**config.mk**
```make
export PLATFORM = ihp-sg13g2
export DESIGN_NAME = uart_event_arbiter
export DESIGN_NICKNAME = d
export VERILOG_FILES = /design/src/rtl/sequencer_pkg.sv /design/src/rtl/sync_fifo.sv /design/src/rtl/uart_event_arbiter.sv
export SDC_FILE = /design/constraint.sdc
export NUM_CORES = 1
export LEC_CHECK = 0
export ABC_AREA = 1
export BUFFER_PORTS_ARGS = -buffer_cell sg13g2_buf_2
export CAP_MARGIN = 10
export CORE_UTILIZATION = 30
export DETAILED_ROUTE_END_ITERATION = 10
export PLACE_DENSITY = 0.59
export SYNTH_ARGS = -nofsm -noshare
export SYNTH_HDL_FRONTEND = slang
export SYNTH_SLANG_ARGS = --single-unit
export TNS_END_PERCENT = 5
```
**constraint.sdc**
```tcl
create_clock -name clk -period 1.55 [get_ports clk]
set_input_delay 0.0775 -clock clk [delete_from_list [all_inputs] [get_ports clk]]
set_output_delay 0.0775 -clock clk [all_outputs]
set_load 0.005 [all_outputs]
```
**src/rtl/sequencer_pkg.sv**
```systemverilog
// Shared sequencer constants and the output FSM state type for the UART event arbiter.
package sequencer_pkg;
  localparam int NUM_BEATS = 16;
  // Width of the beat step field carried in a beat report byte.
  localparam int BEATS_BUFFER = 4;
  localparam logic [3:0] BEAT_MARKER = 4'hF;

  typedef enum logic [1:0] {
    IDLE,
    PRESENT,
    HOLDOFF
  } tx_state_t;
endpackage

```
**src/rtl/sync_fifo.sv**
```systemverilog
// Single-clock FIFO with combinational head output and occupancy count.
module sync_fifo #(
  parameter int WIDTH = 8,
  parameter int DEPTH = 4
) (
  input  logic                     clk,
  input  logic                     rst,
  input  logic                     wr_en,
  input  logic [WIDTH-1:0]         wr_data,
  input  logic                     rd_en,
  output logic [WIDTH-1:0]         rd_data,
  output logic                     full,
  output logic                     empty,
  output logic [$clog2(DEPTH):0]   count
);
  localparam int AW = $clog2(DEPTH);

  logic [WIDTH-1:0] mem [DEPTH];
  logic [AW-1:0]    wr_ptr;
  logic [AW-1:0]    rd_ptr;
  logic             do_wr;
  logic             do_rd;

  assign full    = (count == (AW+1)'(DEPTH));
  assign empty   = (count == '0);
  assign do_wr   = wr_en & ~full;
  assign do_rd   = rd_en & ~empty;
  assign rd_data = mem[rd_ptr];

  always_ff @(posedge clk) begin
    if (do_wr) mem[wr_ptr] <= wr_data;
  end

  // Pointers wrap naturally because DEPTH is a power of two.
  always_ff @(posedge clk) begin
    if (rst) begin
      wr_ptr <= '0;
      rd_ptr <= '0;
      count  <= '0;
    end else begin
      if (do_wr) wr_ptr <= wr_ptr + 1'b1;
      if (do_rd) rd_ptr <= rd_ptr + 1'b1;
      case ({do_wr, do_rd})
        2'b10:   count <= count + 1'b1;
        2'b01:   count <= count - 1'b1;
        default: count <= count;
      endcase
    end
  end
endmodule

```
**src/rtl/uart_event_arbiter.sv**
```systemverilog
// Merges matrix edit events (and, with UART_BEAT_REPORT_EN defined, beat reports)
// into a FIFO and offers them byte-by-byte to a UART transmitter.
module uart_event_arbiter #(
  parameter int FIFO_DEPTH = 4,
  parameter int NUM_BEATS  = sequencer_pkg::NUM_BEATS
) (
  input  logic                          clk,
  input  logic                          rst,
  input  logic                          edit_valid,
  input  logic [7:0]                    edit_data,
  input  logic                          beat_tick,
  input  logic [$clog2(NUM_BEATS)-1:0]  beat_count,
  output logic [7:0]                    tx_data,
  output logic                          tx_valid,
  input  logic                          tx_ready,
  output logic [$clog2(FIFO_DEPTH):0]   fifo_count,
  output logic [7:0]                    drop_count
);
  import sequencer_pkg::*;

  tx_state_t  state;
  tx_state_t  state_next;
  logic       edit_prev;
  logic       edit_edge;
  logic       edit_pend;
  logic [7:0] edit_byte;
  logic       edit_wr;
  logic       fifo_wr;
  logic       fifo_rd;
  logic [7:0] fifo_wdata;
  logic [7:0] fifo_rdata;
  logic       fifo_full;
  logic       fifo_empty;

  assign edit_edge = edit_valid & ~edit_prev;
  assign edit_wr   = fifo_wr & edit_pend;

`ifdef UART_BEAT_REPORT_EN
  logic                    beat_pend;
  logic [BEATS_BUFFER-1:0] beat_nib;

  assign fifo_wr    = ~fifo_full & (edit_pend | beat_pend);
  assign fifo_wdata = edit_pend ? edit_byte : {BEAT_MARKER, beat_nib};

  // A newer tick simply coalesces into the pending beat slot.
  always_ff @(posedge clk) begin
    if (rst) begin
      beat_pend <= 1'b0;
      beat_nib  <= '0;
    end else if (beat_tick) begin
      beat_pend <= 1'b1;
      beat_nib  <= BEATS_BUFFER'(beat_count);
    end else if (fifo_wr & ~edit_pend) begin
      beat_pend <= 1'b0;
    end
  end
`else
  logic unused_beat;
  assign unused_beat = ^{beat_tick, beat_count};
  assign fifo_wr     = ~fifo_full & edit_pend;
  assign fifo_wdata  = edit_byte;
`endif

  // Edge register resets high so a button held across reset release is ignored.
  always_ff @(posedge clk) begin
    if (rst) begin
      edit_prev  <= 1'b1;
      edit_pend  <= 1'b0;
      edit_byte  <= '0;
      drop_count <= '0;
    end else begin
      edit_prev <= edit_valid;
      if (edit_edge) begin
        edit_pend <= 1'b1;
        edit_byte <= edit_data;
        if (edit_pend && !edit_wr && drop_count != 8'hFF)
          drop_count <= drop_count + 8'd1;
      end else if (edit_wr) begin
        edit_pend <= 1'b0;
      end
    end
  end

  sync_fifo #(
    .WIDTH(8),
    .DEPTH(FIFO_DEPTH)
  ) u_fifo (
    .clk     (clk),
    .rst     (rst),
    .wr_en   (fifo_wr),
    .wr_data (fifo_wdata),
    .rd_en   (fifo_rd),
    .rd_data (fifo_rdata),
    .full    (fifo_full),
    .empty   (fifo_empty),
    .count   (fifo_count)
  );

  always_ff @(posedge clk) begin
    if (rst) state <= IDLE;
    else     state <= state_next;
  end

  always_comb begin
    state_next = state;
    case (state)
      IDLE:    if (!fifo_empty) state_next = PRESENT;
      PRESENT: if (tx_ready) state_next = HOLDOFF;
      HOLDOFF: state_next = fifo_empty ? IDLE : PRESENT;
      default: state_next = IDLE;
    endcase
  end

  always_comb begin
    tx_valid = (state == PRESENT);
    tx_data  = (state == PRESENT) ? fifo_rdata : '0;
  end

  assign fifo_rd = tx_valid & tx_ready;
endmodule

```
=== Yosys cells after proc, flatten, opt, wreduce, memory -nomap -nowiden ===
Memories as Yosys holds them, arrays and structs flattened. A register that Yosys moved wholly into a read port is not among the register bits.
Cells that the tools add are included.

* Add/subtract/negate cells: 5
* Equality and inequality tests: 8
* Muxes and demuxes: 12
* Bitwise logic cells: 9
* Reductions and logical operators: 9

{| class="wikitable"
|+ Operator list
! cell !! count
|-
| adder 8 x 1 -> 8 bit, second input constant || 1
|-
| two-way mux 2 bit || 4
|-
| two-way mux 8 bit || 1
|-
| != test 8 bit, second input constant || 1
|-
| AND 1 bit || 6
|-
| case mux 2 bit (3 select lines) || 1
|-
| case mux 3 bit (2 select lines) || 1
|-
| two-way mux 1 bit || 5
|-
| adder 2 x 1 -> 2 bit, second input constant || 2
|-
| == test 2 x 1 -> 1 bit, second input constant || 2
|-
| == test 2 bit, second input constant || 2
|-
| AND reduction 2 bit || 2
|-
| nonzero test 2 bit || 2
|-
| adder 3 x 1 -> 3 bit, second input constant || 1
|-
| == test 3 bit, second input constant || 1
|-
| zero test 3 bit || 1
|-
| inverter 1 bit || 3
|-
| subtractor 3 x 1 -> 3 bit, second input constant || 1
|-
| logical AND 1 bit || 2
|-
| zero test 2 bit || 1
|-
| != test 2 x 1 -> 1 bit, second input constant || 1
|-
| != test 2 bit, second input constant || 1
|-
| zero test 1 bit || 1
|}

* Register bits after elaboration: 27
* Memory bits (writable): 32
* Input bits: 17
* Output and inout bits: 20
* Word-level logic and storage cells: 52
* Memories: 1

{| class="wikitable"
|+ Memories
! memory !! depth !! width !! read ports !! clocked after Yosys merged registers in !! wr ports !! line !! source
|-
| u_fifo.mem || 4 || 8 || 1 || 1 || 1 || sync_fifo.sv:18 || <nowiki>logic [WIDTH-1:0] mem [DEPTH];</nowiki>
|}

=== Logic depth before layout (Yosys ltp) ===
Gate-level depths: netlist of run 1.

* Depth in word-level cells: 8
* Gate-level depth with buffers: 9
* Depth with buffers taken out: 9

=== Hierarchy ===
From an unflattened synthesis of run 1, not the netlist that was laid out.

* Cell total of the unflattened synthesis: 336
* Area, all modules: 5388.4 um2

{| class="wikitable"
|+ Modules (own cells, without submodules)
! module !! times used !! cells each !! area an instance (um2) !! sequential area each (um2)
|-
| sync_fifo || 1 || 215 || 3574.1 || 2008.5
|-
| uart_event_arbiter || 1 || 121 || 1814.4 || 979.8
|}

=== Worst setup path after synthesis of run 1 ===
No wires, ideal clock.

* Path type: reg-to-reg
* Start: register drop_count[0]
* End: register drop_count[0]
* Library setup time: 120 ps
* Data arrival time: 907 ps
* Data required time: 1430 ps
* Path slack: 523 ps
* Cell stages (with the launch flop): 7
* Path buffers: 0
* Period minus slack after synthesis: 1027 ps
* Path through: dfrbpq_1 nand3_1 nor3_2 nand4_1 nand3_1 nand2_1 nor2_1

* Longest elaborated chain between the ends: 3
* Elaborated cells on any way between the ends: 4
* Classes of those cells: add/sub (1); eq/ne (1); reduce/logical (2)

{| class="wikitable"
|+ Ends and longest elaborated chain
! what !! line !! source
|-
| from (decl) || uart_event_arbiter.sv:17 || <nowiki>output logic [7:0] drop_count</nowiki>
|-
| from (signal assigned) || uart_event_arbiter.sv:77 || <nowiki>drop_count <= drop_count + 8'd1;</nowiki>
|-
| parallel branches: the longest is 3 deep, another holds adder 8 x 1 -> 8 bit || -- ||
|}

Parallel ways; which one is timed is not known.
A chain may end at the register's enable or synchronous reset.

=== Final worst setup path of run 1 ===
* Start: register u_fifo.count[0]
* End: memory u_fifo.mem[0][1]

* Longest elaborated chain between the ends: 6

{| class="wikitable"
|+ Ends and longest elaborated chain
! what !! line !! source
|-
| from (decl) || sync_fifo.sv:14 || <nowiki>output logic [$clog2(DEPTH):0] count</nowiki>
|-
| from (signal assigned) || sync_fifo.sv:44 || <nowiki>2'b10: count <= count + 1'b1;</nowiki>
|-
| from (signal assigned) || sync_fifo.sv:45 || <nowiki>2'b01: count <= count - 1'b1;</nowiki>
|-
| from (signal assigned) || sync_fifo.sv:46 || <nowiki>default: count <= count;</nowiki>
|-
| == test 3 bit (*) || sync_fifo.sv:24 || <nowiki>assign full = (count == (AW+1)'(DEPTH));</nowiki>
|-
| inverter 1 bit (*) || sync_fifo.sv:26, uart_event_arbiter.sv:60 ||
|-
| AND 1 bit || uart_event_arbiter.sv:60 || <nowiki>assign fifo_wr = ~fifo_full & edit_pend;</nowiki>
|-
| AND 1 bit (*) || sync_fifo.sv:26 || <nowiki>assign do_wr = wr_en & ~full;</nowiki>
|-
| two-way mux 1 bit (*) || sync_fifo.sv:31 || <nowiki>if (do_wr) mem[wr_ptr] <= wr_data;</nowiki>
|-
| two-way mux 1 bit (not written as such) (*) || sync_fifo.sv:31 ||
|-
| to (decl) || sync_fifo.sv:18 ||
|}

Every way passes the cells marked *; elsewhere a longest branch is shown, timed or not.

==> impl_metrics.env, run 1 <==
export IMPL_outcome="finished, violations left"
export IMPL_violations="fanout limit"
export IMPL_clock_sinks=61
export IMPL_crit_arrival_ns=1.49
export IMPL_synth_cells=327
export IMPL_tightestPinTransition_ns=0.3513
export IMPL_gp_congestion=0.5102
export IMPL_setup_viol_count_final=0
export IMPL_drc=0
export IMPL_drive_gt1_share_pct=12.25
export IMPL_worstSkewPairLatency_ns=0.33
export IMPL_cp_max_fo=8
export IMPL_cts_tree="done"
export IMPL_ys_top_cells_by_area="dfrbpq_1 (57%), o21ai_1 (8.7%), nand2_1 (6.8%)"
export IMPL_hold_viol=0
export IMPL_drt_iter0_drc=68
export IMPL_grt_overflow_total=0
export IMPL_io_pins=37
export IMPL_powerDensity_nw_per_um2=546.3
export IMPL_wl_metal2_um=4481
export IMPL_ant_nets=0
export IMPL_first_pass_iters=4
export IMPL_drt_total_wl_um=8804
export IMPL_slew_headroom_pct=85.99
export IMPL_cp_required_ns=1.75
export IMPL_cts_inserted_buffers=17
export IMPL_tap_cells=0
export IMPL_crit_type="register to register"
export IMPL_cts_root_buf="buf_4"
export IMPL_post_dp_hpwl_um=6694
export IMPL_grt_pass1_vias=2406
export IMPL_wl_per_cell_um=19.26
export IMPL_finalSetupTns_ns=0
export IMPL_period_minus_slack_ns=1.292
export IMPL_skew_ns=0.008168
export IMPL_syn_area_um2=5204
export IMPL_irDropWorstVdd_uv=8642
export IMPL_grt_pass1_wl_um=14390
export IMPL_metal4_wirelength_um=23
export IMPL_start_util_pct=30.90
export IMPL_max_freq_mhz=773.8
export IMPL_htree_levels=4
export IMPL_antenna_cells=0
export IMPL_pre_cts_ws_ns=0.2515
export IMPL_maxCapViolCount=0
export IMPL_grt_max_degree=17
export IMPL_core_area_um2=16840
export IMPL_dieArea_um2=27790
export IMPL_finalPower_mw=3.584
export IMPL_drv_fanout=1
export IMPL_wl_metal3_um=4299
export IMPL_synth_avg_cell_area_um2=15.91
export IMPL_antenna_found_initial=0
export IMPL_critPathCaptureType="register"
export IMPL_dr_total_vias=2275
export IMPL_rsz0062_at_grt="no"
export IMPL_finalCritPeriodShare_pct=83.38
export IMPL_ys_warn_count=1
export IMPL_num_rows=34
export IMPL_n_fill_cell=1090
export IMPL_slew_violations=0
export IMPL_final_util_pct=38.96
export IMPL_setup_ws_ns=0.2576
export IMPL_crit_path_start_kind="register"
export IMPL_grt_usage_pct=4.610
export IMPL_die_w_um=166.7
export IMPL_ys_seq_elements=61
export IMPL_area_growth_pct=26.08
export IMPL_min_path_type="primary input to register"
export IMPL_die_y_um=166.7
export IMPL_portBuffers=31
export IMPL_fin_nets=473
export IMPL_ys_seq_area_share_pct=57.43
export IMPL_yosysTopAreaCell="dfrbpq_1"
export IMPL_power_leakage_nw=665.7
export IMPL_synth_cell_types=21
export IMPL_cts_path_max_buffers=2
export IMPL_synth_top_area_share_pct=57.43
export IMPL_viasPerCell=4.978
export IMPL_clk_pin_slew_ns=0.03
export IMPL_cts_resized=0
[critical path, stage by stage (launching register included)]
cell and delay [ns]:
dfrbpq_1 0.23, nor2_1 0.08, nand2_1 0.05, nand2_1 0.11, inv_1 0.12, nand3_1 0.25, buf_1 0.21, o21ai_1 0.11
[power by group]
part | internal (mW) | switching [mW] | total (mW)
Sequential | 2.20 | 0.0162 | 2.22
Clock | 0.782 | 0.445 | 1.23
Combinational | 0.0586 | 0.0775 | 0.136
Total | 3.04 | 0.539 | 3.58
[path summary, 6_finish.rpt]
path                                startpoint                    endpoint  slack, ns  depth (start not counted)
setup / recovery  u_fifo.count[0]$_SDFFE_PP0P_  u_fifo.mem[0][1]$_DFFE_PP_       0.26                          7
hold / removal                             rst  drop_count[3]$_SDFFE_PP0P_       0.27                          3
setup reg to reg  u_fifo.count[0]$_SDFFE_PP0P_  u_fifo.mem[0][1]$_DFFE_PP_       0.26                          7
hold reg to reg     u_fifo.mem[1][7]$_DFFE_PP_  u_fifo.mem[1][7]$_DFFE_PP_       0.29                          2
[cell usage in the layout, fill, tap and decap left out]
master / netlist / layout
dlygate4sd3_1: 0 / 11
nor3_1: 7 / 7
nand2b_1: 16 / 16
o21ai_1: 50 / 50
xor2_1: 1 / 1
mux2_1: 1 / 1
nor2b_1: 2 / 2
buf_1: 8 / 22
buf_8: 0 / 16
inv_1: 35 / 38
buf_4: 0 / 2
buf_2: 7 / 31
xnor2_1: 4 / 4
nand2_1: 49 / 49
nand2_2: 3 / 3
nor2_1: 14 / 14
nor3_2: 1 / 1
and3_1: 1 / 1
dfrbpq_1: 61 / 61
nor2_2: 3 / 3
a21oi_1: 37 / 37
nand4_1: 1 / 1
tiehi: 1 / 61
nand3_1: 25 / 25
[stage by stage]
| stage | cells | cell area (µm²) | hold WS, ns |
|---|---|---|---|
| after floorplan | 387 | 5639 | 0.1808 |
| after global placement | 426 | 5973 | 0.2348 |
| after detailed placement | 426 | 5973 | 0.2346 |
| after CTS | 457 | 6561 | 0.2465 |
| after global routing | 457 | 6561 | 0.2664 |
| final | 457 | 6561 | 0.2741 |
[cells by family after synthesis]
group | after synthesis | synth area share, %
AOI/OAI and AO/OA | 87 | 15.17
other | 1 | 0.1395
DFF | 61 | 57.43
muxes | 1 | 0.3487
xor gates and xnor gates | 5 | 1.395
and+or+nand+nor | 122 | 19.53
buffers and inverters | 50 | 5.997
[layout make-up]
type	instances	area (µm²)	area share, %
inverter	35	190.5	2.904
clock buffer	17	391.9	5.973
multi-input combinational	215	1896	28.90
timing repair buffer	65	635.0	9.679
tie	61	442.7	6.748
clock inverter	3	16.33	0.2489
sequential	61	2988	45.55
[routing by layer]
metal | global-route usage (%) | up-vias | share of wire, %
Metal4 | 0 | 0 | 0.26
Metal3 | 8.215 | 6 | 49
Metal1 | - | 1318 | -
Metal2 | 10.42 | 951 | 51
Metal5 | 0 | - | 0
[timing repair]
action | 4_1_cts | 5_1_grt
hold endpoints to repair | 14 | 0
hold buffers | 11 | 0
setup buffers | 0 | 0
[synth_stat cells]
cell       n
dfrbpq_1  61
o21ai_1   50
nand2_1   49
a21oi_1   37
inv_1     35
nand3_1   25
nand2b_1  16
nor2_1    14
buf_1      8
buf_2      7
nor3_1     7
xnor2_1    4
nand2_2    3
nor2_2     3
nor2b_1    2
and3_1     1
mux2_1     1
nand4_1    1
nor3_2     1
tiehi      1
xor2_1     1
[state kept, by name, summed over array words and instances (netlist names), named ones only]
register	cells
u_fifo.wr_ptr	2
drop_count	8
state	2
edit_byte	8
u_fifo.mem	32
u_fifo.rd_ptr	2
edit_pend	1
edit_prev	1
u_fifo.count	3
Note: power is estimated with default switching activity, not from simulation.
==> run 2, diff against run 1 <==
PLACE_DENSITY = 0.61   (was 0.59)
clock period = 1.15 ns   (was 1.55 ns; I/O delays follow)
==> run 2 against run 1 <==
  * The flow still finishes with violations (fanout limit)
  * Combinational power grew 40%
  * Design area grew 3.5%
  * Global-route usage grew 0.11 points
  * Critical path depth is the same
==> impl_metrics.env, run 2 (synthesized netlist as in run 1, its figures left out) <==
export IMPL_outcome="finished, violations left"
export IMPL_violations="fanout limit"
export IMPL_cp_max_fo=5
export IMPL_largest_register="u_fifo.mem"
export IMPL_pre_cts_ws_ns=0.05156
export IMPL_period_minus_slack_ns=1.108
export IMPL_portBuffers=31
export IMPL_cp_required_ns=1.36
export IMPL_pwr_share_comb_pct=3.9
export IMPL_viasPerCell=5.171
export IMPL_post_dp_hpwl_um=6848
export IMPL_powerDensity_nw_per_um2=712.8
export IMPL_tightestPinTransition_ns=0.1884
export IMPL_area_growth_pct=30.44
export IMPL_crit_type="register to register"
export IMPL_clock_sinks=61
export IMPL_finalSetupTns_ns=0
export IMPL_worstSkewPairLatency_ns=0.33
export IMPL_antenna_found_initial=0
export IMPL_metal4_wirelength_um=102
export IMPL_io_pins=37
export IMPL_crit_path_start_kind="register"
export IMPL_drt_total_wl_um=9061
export IMPL_grt_usage_pct=4.716
export IMPL_grt_max_degree=17
export IMPL_cts_inserted_buffers=17
export IMPL_maxCapViolCount=0
export IMPL_ant_nets=0
export IMPL_slew_violations=0
export IMPL_p_switching_mw=0.7311
export IMPL_pwr_share_seq_pct=61.8
export IMPL_setup_ws_ns=0.04227
export IMPL_drv_fanout=1
export IMPL_largest_register_ffs=32
export IMPL_hold_viol=0
export IMPL_final_common_cell="tiehi"
export IMPL_first_pass_iters=4
export IMPL_fin_nets=485
export IMPL_wl_metal2_um=4760
export IMPL_max_freq_mhz=902.7
export IMPL_grt_pass1_wl_um=14830
export IMPL_clk_pin_slew_ns=0.03
export IMPL_top_regs="u_fifo.mem (32), drop_count (8), edit_byte (8)"
export IMPL_switching_share_pct=15.11
export IMPL_final_util_pct=40.30
export IMPL_num_rows=34
export IMPL_die_w_um=166.7
export IMPL_irDropWorstVdd_uv=27730
export IMPL_antenna_cells=0
export IMPL_htree_levels=4
export IMPL_skew_ns=0.004578
export IMPL_cts_root_buf="buf_4"
export IMPL_whs_path_depth=3
export IMPL_dieArea_um2=27790
export IMPL_final_cell_mix="tiehi (61), dfrbpq_1 (60), o21ai_1 (50), nand2_1 (47)"
export IMPL_start_util_pct=30.90
export IMPL_cts_tree="done"
export IMPL_power_leakage_nw=658.4
export IMPL_p_int_mw=4.107
export IMPL_min_path_type="primary input to register"
export IMPL_setup_viol_count_final=0
export IMPL_wl_metal3_um=4198
export IMPL_drive_gt1_share_pct=16.20
export IMPL_dr_total_vias=2425
export IMPL_die_y_um=166.7
export IMPL_p_clk_share_pct=34.2
export IMPL_cts_path_max_buffers=2
export IMPL_drc=0
export IMPL_wl_per_cell_um=19.32
export IMPL_tap_cells=0
export IMPL_worstRegToRegCells=7
export IMPL_grt_overflow_total=0
export IMPL_finalCritPeriodShare_pct=96.32
export IMPL_slew_headroom_pct=92.49
export IMPL_gp_congestion=0.4928
export IMPL_core_area_um2=16840
export IMPL_drt_iter0_drc=94
export IMPL_critPathCaptureType="register"
export IMPL_grt_pass1_vias=2515
export IMPL_crit_arrival_ns=1.32
export IMPL_rsz0062_at_grt="yes"
[run 2: area by class of cell]
class,instances,area [µm²]
clock buffers,17,391.9
clock inverters,3,16.33
fillers,1066,10050
inverters,35,206.8
multi-input cells,215,1911
flip-flops and latches,61,2990
tie cells,61,442.7
repair buffers,77,829.2
[run 2: what timing repair did]
item,CTS,global route
pin swaps,0,6
gates resized for setup,8,17
hold buffers,11,0
setup buffers,0,4
endpoints found under the setup margin,8,20
endpoints found under the hold margin,11,0
[run 2: metal layers]
metal | GRT usage, % | part of all wire [%]
Metal5 | 0 | 0
Metal4 | 0 | 1.1
Metal3 | 8.017 | 46
Metal2 | 11.17 | 53
[run 2: metrics by stage]
stage | instance area [µm²] | power [mW] | cells | hold WS [ns]
3_3_place_gp | 6089 | 3.179 | 434 | 0.2039
5_1_grt | 6788 | 5.039 | 469 | 0.2194
2_1_floorplan | 5639 | 3.129 | 387 | 0.1608
3_5_place_dp | 6089 | 3.184 | 434 | 0.2099
4_1_cts | 6702 | 4.895 | 465 | 0.2283
6_report | 6788 | 4.838 | 469 | 0.2394
[run 2: final timing paths]
path / slack [ns] / endpoint / startpoint
max: 0.04 / drop_count[1]$_SDFFE_PP0P_ / drop_count[1]$_SDFFE_PP0P_
max reg2reg: 0.04 / drop_count[1]$_SDFFE_PP0P_ / drop_count[1]$_SDFFE_PP0P_
min reg2reg: 0.29 / u_fifo.mem[2][3]$_DFFE_PP_ / u_fifo.mem[2][3]$_DFFE_PP_
min: 0.24 / u_fifo.count[2]$_SDFFE_PP0P_ / rst
[run 2: power groups by stage]
stage                     Sequential [mW]  Clock (mW)  Combinational, mW
after floorplan                      3.01           0              0.115
after global placement               3.02           0              0.160
after detailed placement             3.02           0              0.163
after CTS                            2.99        1.71              0.188
after global routing                 2.99        1.82              0.222
final                                2.99        1.66              0.191
[run 2: worst max-delay path, stage by stage (launching register included)]
cell and delay (ns):
dfrbpq_1 0.23, nand3_1 0.14, nor3_2 0.17, nand3_1 0.17
nand2_2 0.10, nand2_1 0.08, nor2_1 0.06, nor2_1 0.04
==> run 3, diff against run 2 <==
PLACE_DENSITY = 0.57   (was 0.61)
==> run 3 against run 2 <==
  * The flow still finishes with violations (fanout limit)
  * First-iteration DRC count grew 50%
  * Via count hardly changed
  * Worst hold slack got worse by 0.012 ns
  * Design area increased by 0.78%
  * Global-route usage about the same
==> impl_metrics.env, run 3 (synthesized netlist as in run 1, its figures left out) <==
export IMPL_outcome="finished, violations left"
export IMPL_violations="fanout limit"
export IMPL_crit_type="register to register"
export IMPL_final_cell_mix="tiehi (61), dfrbpq_1 (57), o21ai_1 (50), nand2_1 (46), buf_2 (39)"
export IMPL_cts_inserted_buffers=17
export IMPL_pre_cts_ws_ns=0.05331
export IMPL_p_clk_share_pct=34.2
export IMPL_whs_path_depth=3
export IMPL_grt_pass1_wl_um=14640
export IMPL_fin_cells=473
export IMPL_switching_share_pct=15.10
export IMPL_cts_root_buf="buf_4"
export IMPL_cts_path_max_buffers=2
export IMPL_setup_ws_ns=0.07828
export IMPL_dr_total_vias=2424
export IMPL_drc=0
export IMPL_holdWs_ns=0.2272
export IMPL_drt_total_wl_um=9011
export IMPL_final_common_cell="tiehi"
export IMPL_critPathBufInv=3
export IMPL_io_pins=37
export IMPL_crit_arrival_ns=1.28
export IMPL_cp_max_fo=6
export IMPL_min_from="rst"
export IMPL_post_dp_hpwl_um=6777
export IMPL_powerDensity_nw_per_um2=707.5
export IMPL_drive_gt1_share_pct=19.03
export IMPL_post_dp_cell_area_um2=6051
export IMPL_worstSkewPairLatency_ns=0.34
export IMPL_min_to="u_fifo.count[2]$_SDFFE_PP0P_"
export IMPL_largest_register="u_fifo.mem"
export IMPL_ant_nets=0
export IMPL_crit_path_start_kind="register"
export IMPL_finalPower_mw=4.840
export IMPL_grt_overflow_total=0
export IMPL_largest_register_ffs=32
export IMPL_rsz0062_at_grt="yes"
export IMPL_r2r_start="drop_count[0]$_SDFFE_PP0P_"
export IMPL_critPathSlowestCell="dfrbpq_2"
export IMPL_final_util_pct=40.62
export IMPL_path_delay_family="simple AND/OR/NAND/NOR gates"
export IMPL_die_y_um=166.7
export IMPL_core_area_um2=16840
export IMPL_antenna_cells=0
export IMPL_start_util_pct=30.90
export IMPL_cts_tree="done"
export IMPL_reg2reg_to="drop_count[0]$_SDFFE_PP0P_"
export IMPL_fin_nets=489
export IMPL_power_leakage_nw=653.8
export IMPL_wl_metal2_um=5027
export IMPL_pwr_share_seq_pct=61.8
export IMPL_gp_congestion=0.4851
export IMPL_first_pass_iters=4
export IMPL_pwr_share_comb_pct=3.9
export IMPL_area_growth_pct=31.45
export IMPL_skew_ns=0.006766
export IMPL_critPathCaptureType="register"
export IMPL_tightestPinTransition_ns=0.2051
export IMPL_finalCritPeriodShare_pct=93.19
export IMPL_p_switching_mw=0.7309
export IMPL_p_int_mw=4.108
export IMPL_final_area_um2=6840
export IMPL_grt_pass1_vias=2530
export IMPL_dieArea_um2=27790
export IMPL_drv_fanout=1
export IMPL_metal4_wirelength_um=78
export IMPL_hold_viol=0
export IMPL_worstRegToRegCells=9
export IMPL_maxCapViolCount=0
export IMPL_irDropWorstVdd_uv=12660
export IMPL_slew_violations=0
export IMPL_r2r_setup_slack_ns=0.08
export IMPL_top_regs="u_fifo.mem (32), drop_count (8), edit_byte (8)"
export IMPL_setup_viol_count_final=0
export IMPL_wl_metal3_um=3902
export IMPL_portBuffers=31
export IMPL_wl_per_cell_um=19.05
export IMPL_clock_sinks=61
export IMPL_antenna_found_initial=0
export IMPL_die_w_um=166.7
export IMPL_viasPerCell=5.125
export IMPL_period_minus_slack_ns=1.072
export IMPL_slowest_delay_ns=0.19
export IMPL_tap_cells=0
export IMPL_max_freq_mhz=933.1
export IMPL_clk_pin_slew_ns=0.03
export IMPL_slew_headroom_pct=91.82
export IMPL_htree_levels=4
export IMPL_dp_cells=433
export IMPL_grt_usage_pct=4.702
export IMPL_num_rows=34
export IMPL_grt_max_degree=17
export IMPL_cp_required_ns=1.36
export IMPL_drt_iter0_drc=141
export IMPL_path_cells="nand3_1 -> buf_4 -> nor3_2 -> buf_2 -> nand4_1 -> buf_2 -> nand3_1 -> nand2_1 -> nor2_1"
export IMPL_min_path_type="primary input to register"
export IMPL_finalSetupTns_ns=0
==> run 3: cell count changes in the layout (fill, tap and decap cells not counted), moves of 2 or more <==
| cell | before | now |
|---|---|---|
| buf_2 | 37 | 39 |
| a21oi_2 | 0 | 6 |
| a21oi_1 | 37 | 31 |
| buf_4 | 4 | 8 |
| dfrbpq_2 | 1 | 4 |
| buf_8 | 21 | 18 |
| dfrbpq_1 | 60 | 57 |
| inv_2 | 0 | 2 |
==> run 3: metal layers <==
layer	global-route usage (%)	part of all wire [%]	vias up
Metal1	-	-	1360
Metal2	11.78	56	1044
Metal3	7.510	43	18
Metal4	0	0.87	2
Metal5	0	0.033	-
==> run 3: what timing repair did <==
action / in CTS / in global routing
setup buffers: 0 / 9
endpoints found under the hold margin: 12 / 0
gates resized for setup: 8 / 27
hold buffers: 11 / 0
setup endpoints to repair: 8 / 18
pin swaps: 0 / 8
==> run 3: how the worst max path moves through the flow <==
stage | from | to | slack (ns) | cells after the start
after global routing | drop_count[2]$_SDFFE_PP0P_ | drop_count[0]$_SDFFE_PP0P_ | -0.04 | 9
after detailed placement | u_fifo.count[0]$_SDFFE_PP0P_ | drop_count[1]$_SDFFE_PP0P_ | 0.05 | 9
final | drop_count[0]$_SDFFE_PP0P_ | drop_count[0]$_SDFFE_PP0P_ | 0.08 | 9
after global placement | u_fifo.count[1]$_SDFFE_PP0P_ | drop_count[1]$_SDFFE_PP0P_ | 0.10 | 9
after CTS | register | tx_data[5] | 0.00003 | 6
after floorplan | drop_count[0]$_SDFFE_PP0P_ | drop_count[0]$_SDFFE_PP0P_ | 0.12 | 6
==> run 3: cell type report <==
class,instances,area (µm²)
Inverter,35,205.0
Tie cell,61,442.7
Clock buffer,17,391.9
Multi-Input combinational cell,215,1947
Sequential cell,61,2996
Clock inverter,3,16.33
Fill cell,1068,10000
Timing Repair Buffer,81,841.9
==> run 3: power by group through the flow <==
stage / logic [mW] / registers (mW) / clock network [mW]
2_1_floorplan: 0.115 / 3.01 / 0
3_3_place_gp: 0.160 / 3.02 / 0
3_5_place_dp: 0.163 / 3.02 / 0
4_1_cts: 0.187 / 2.99 / 1.70
5_1_grt: 0.216 / 3.00 / 1.80
6_report: 0.190 / 2.99 / 1.66
==> run 3: worst reg2reg max path, delay by kind of cell (launching register included) <==
family,cells,stage delay (ns)
buffers and inverters,3,0.33
AND/OR/NAND/NOR,6,0.43
flip-flops,1,0.19
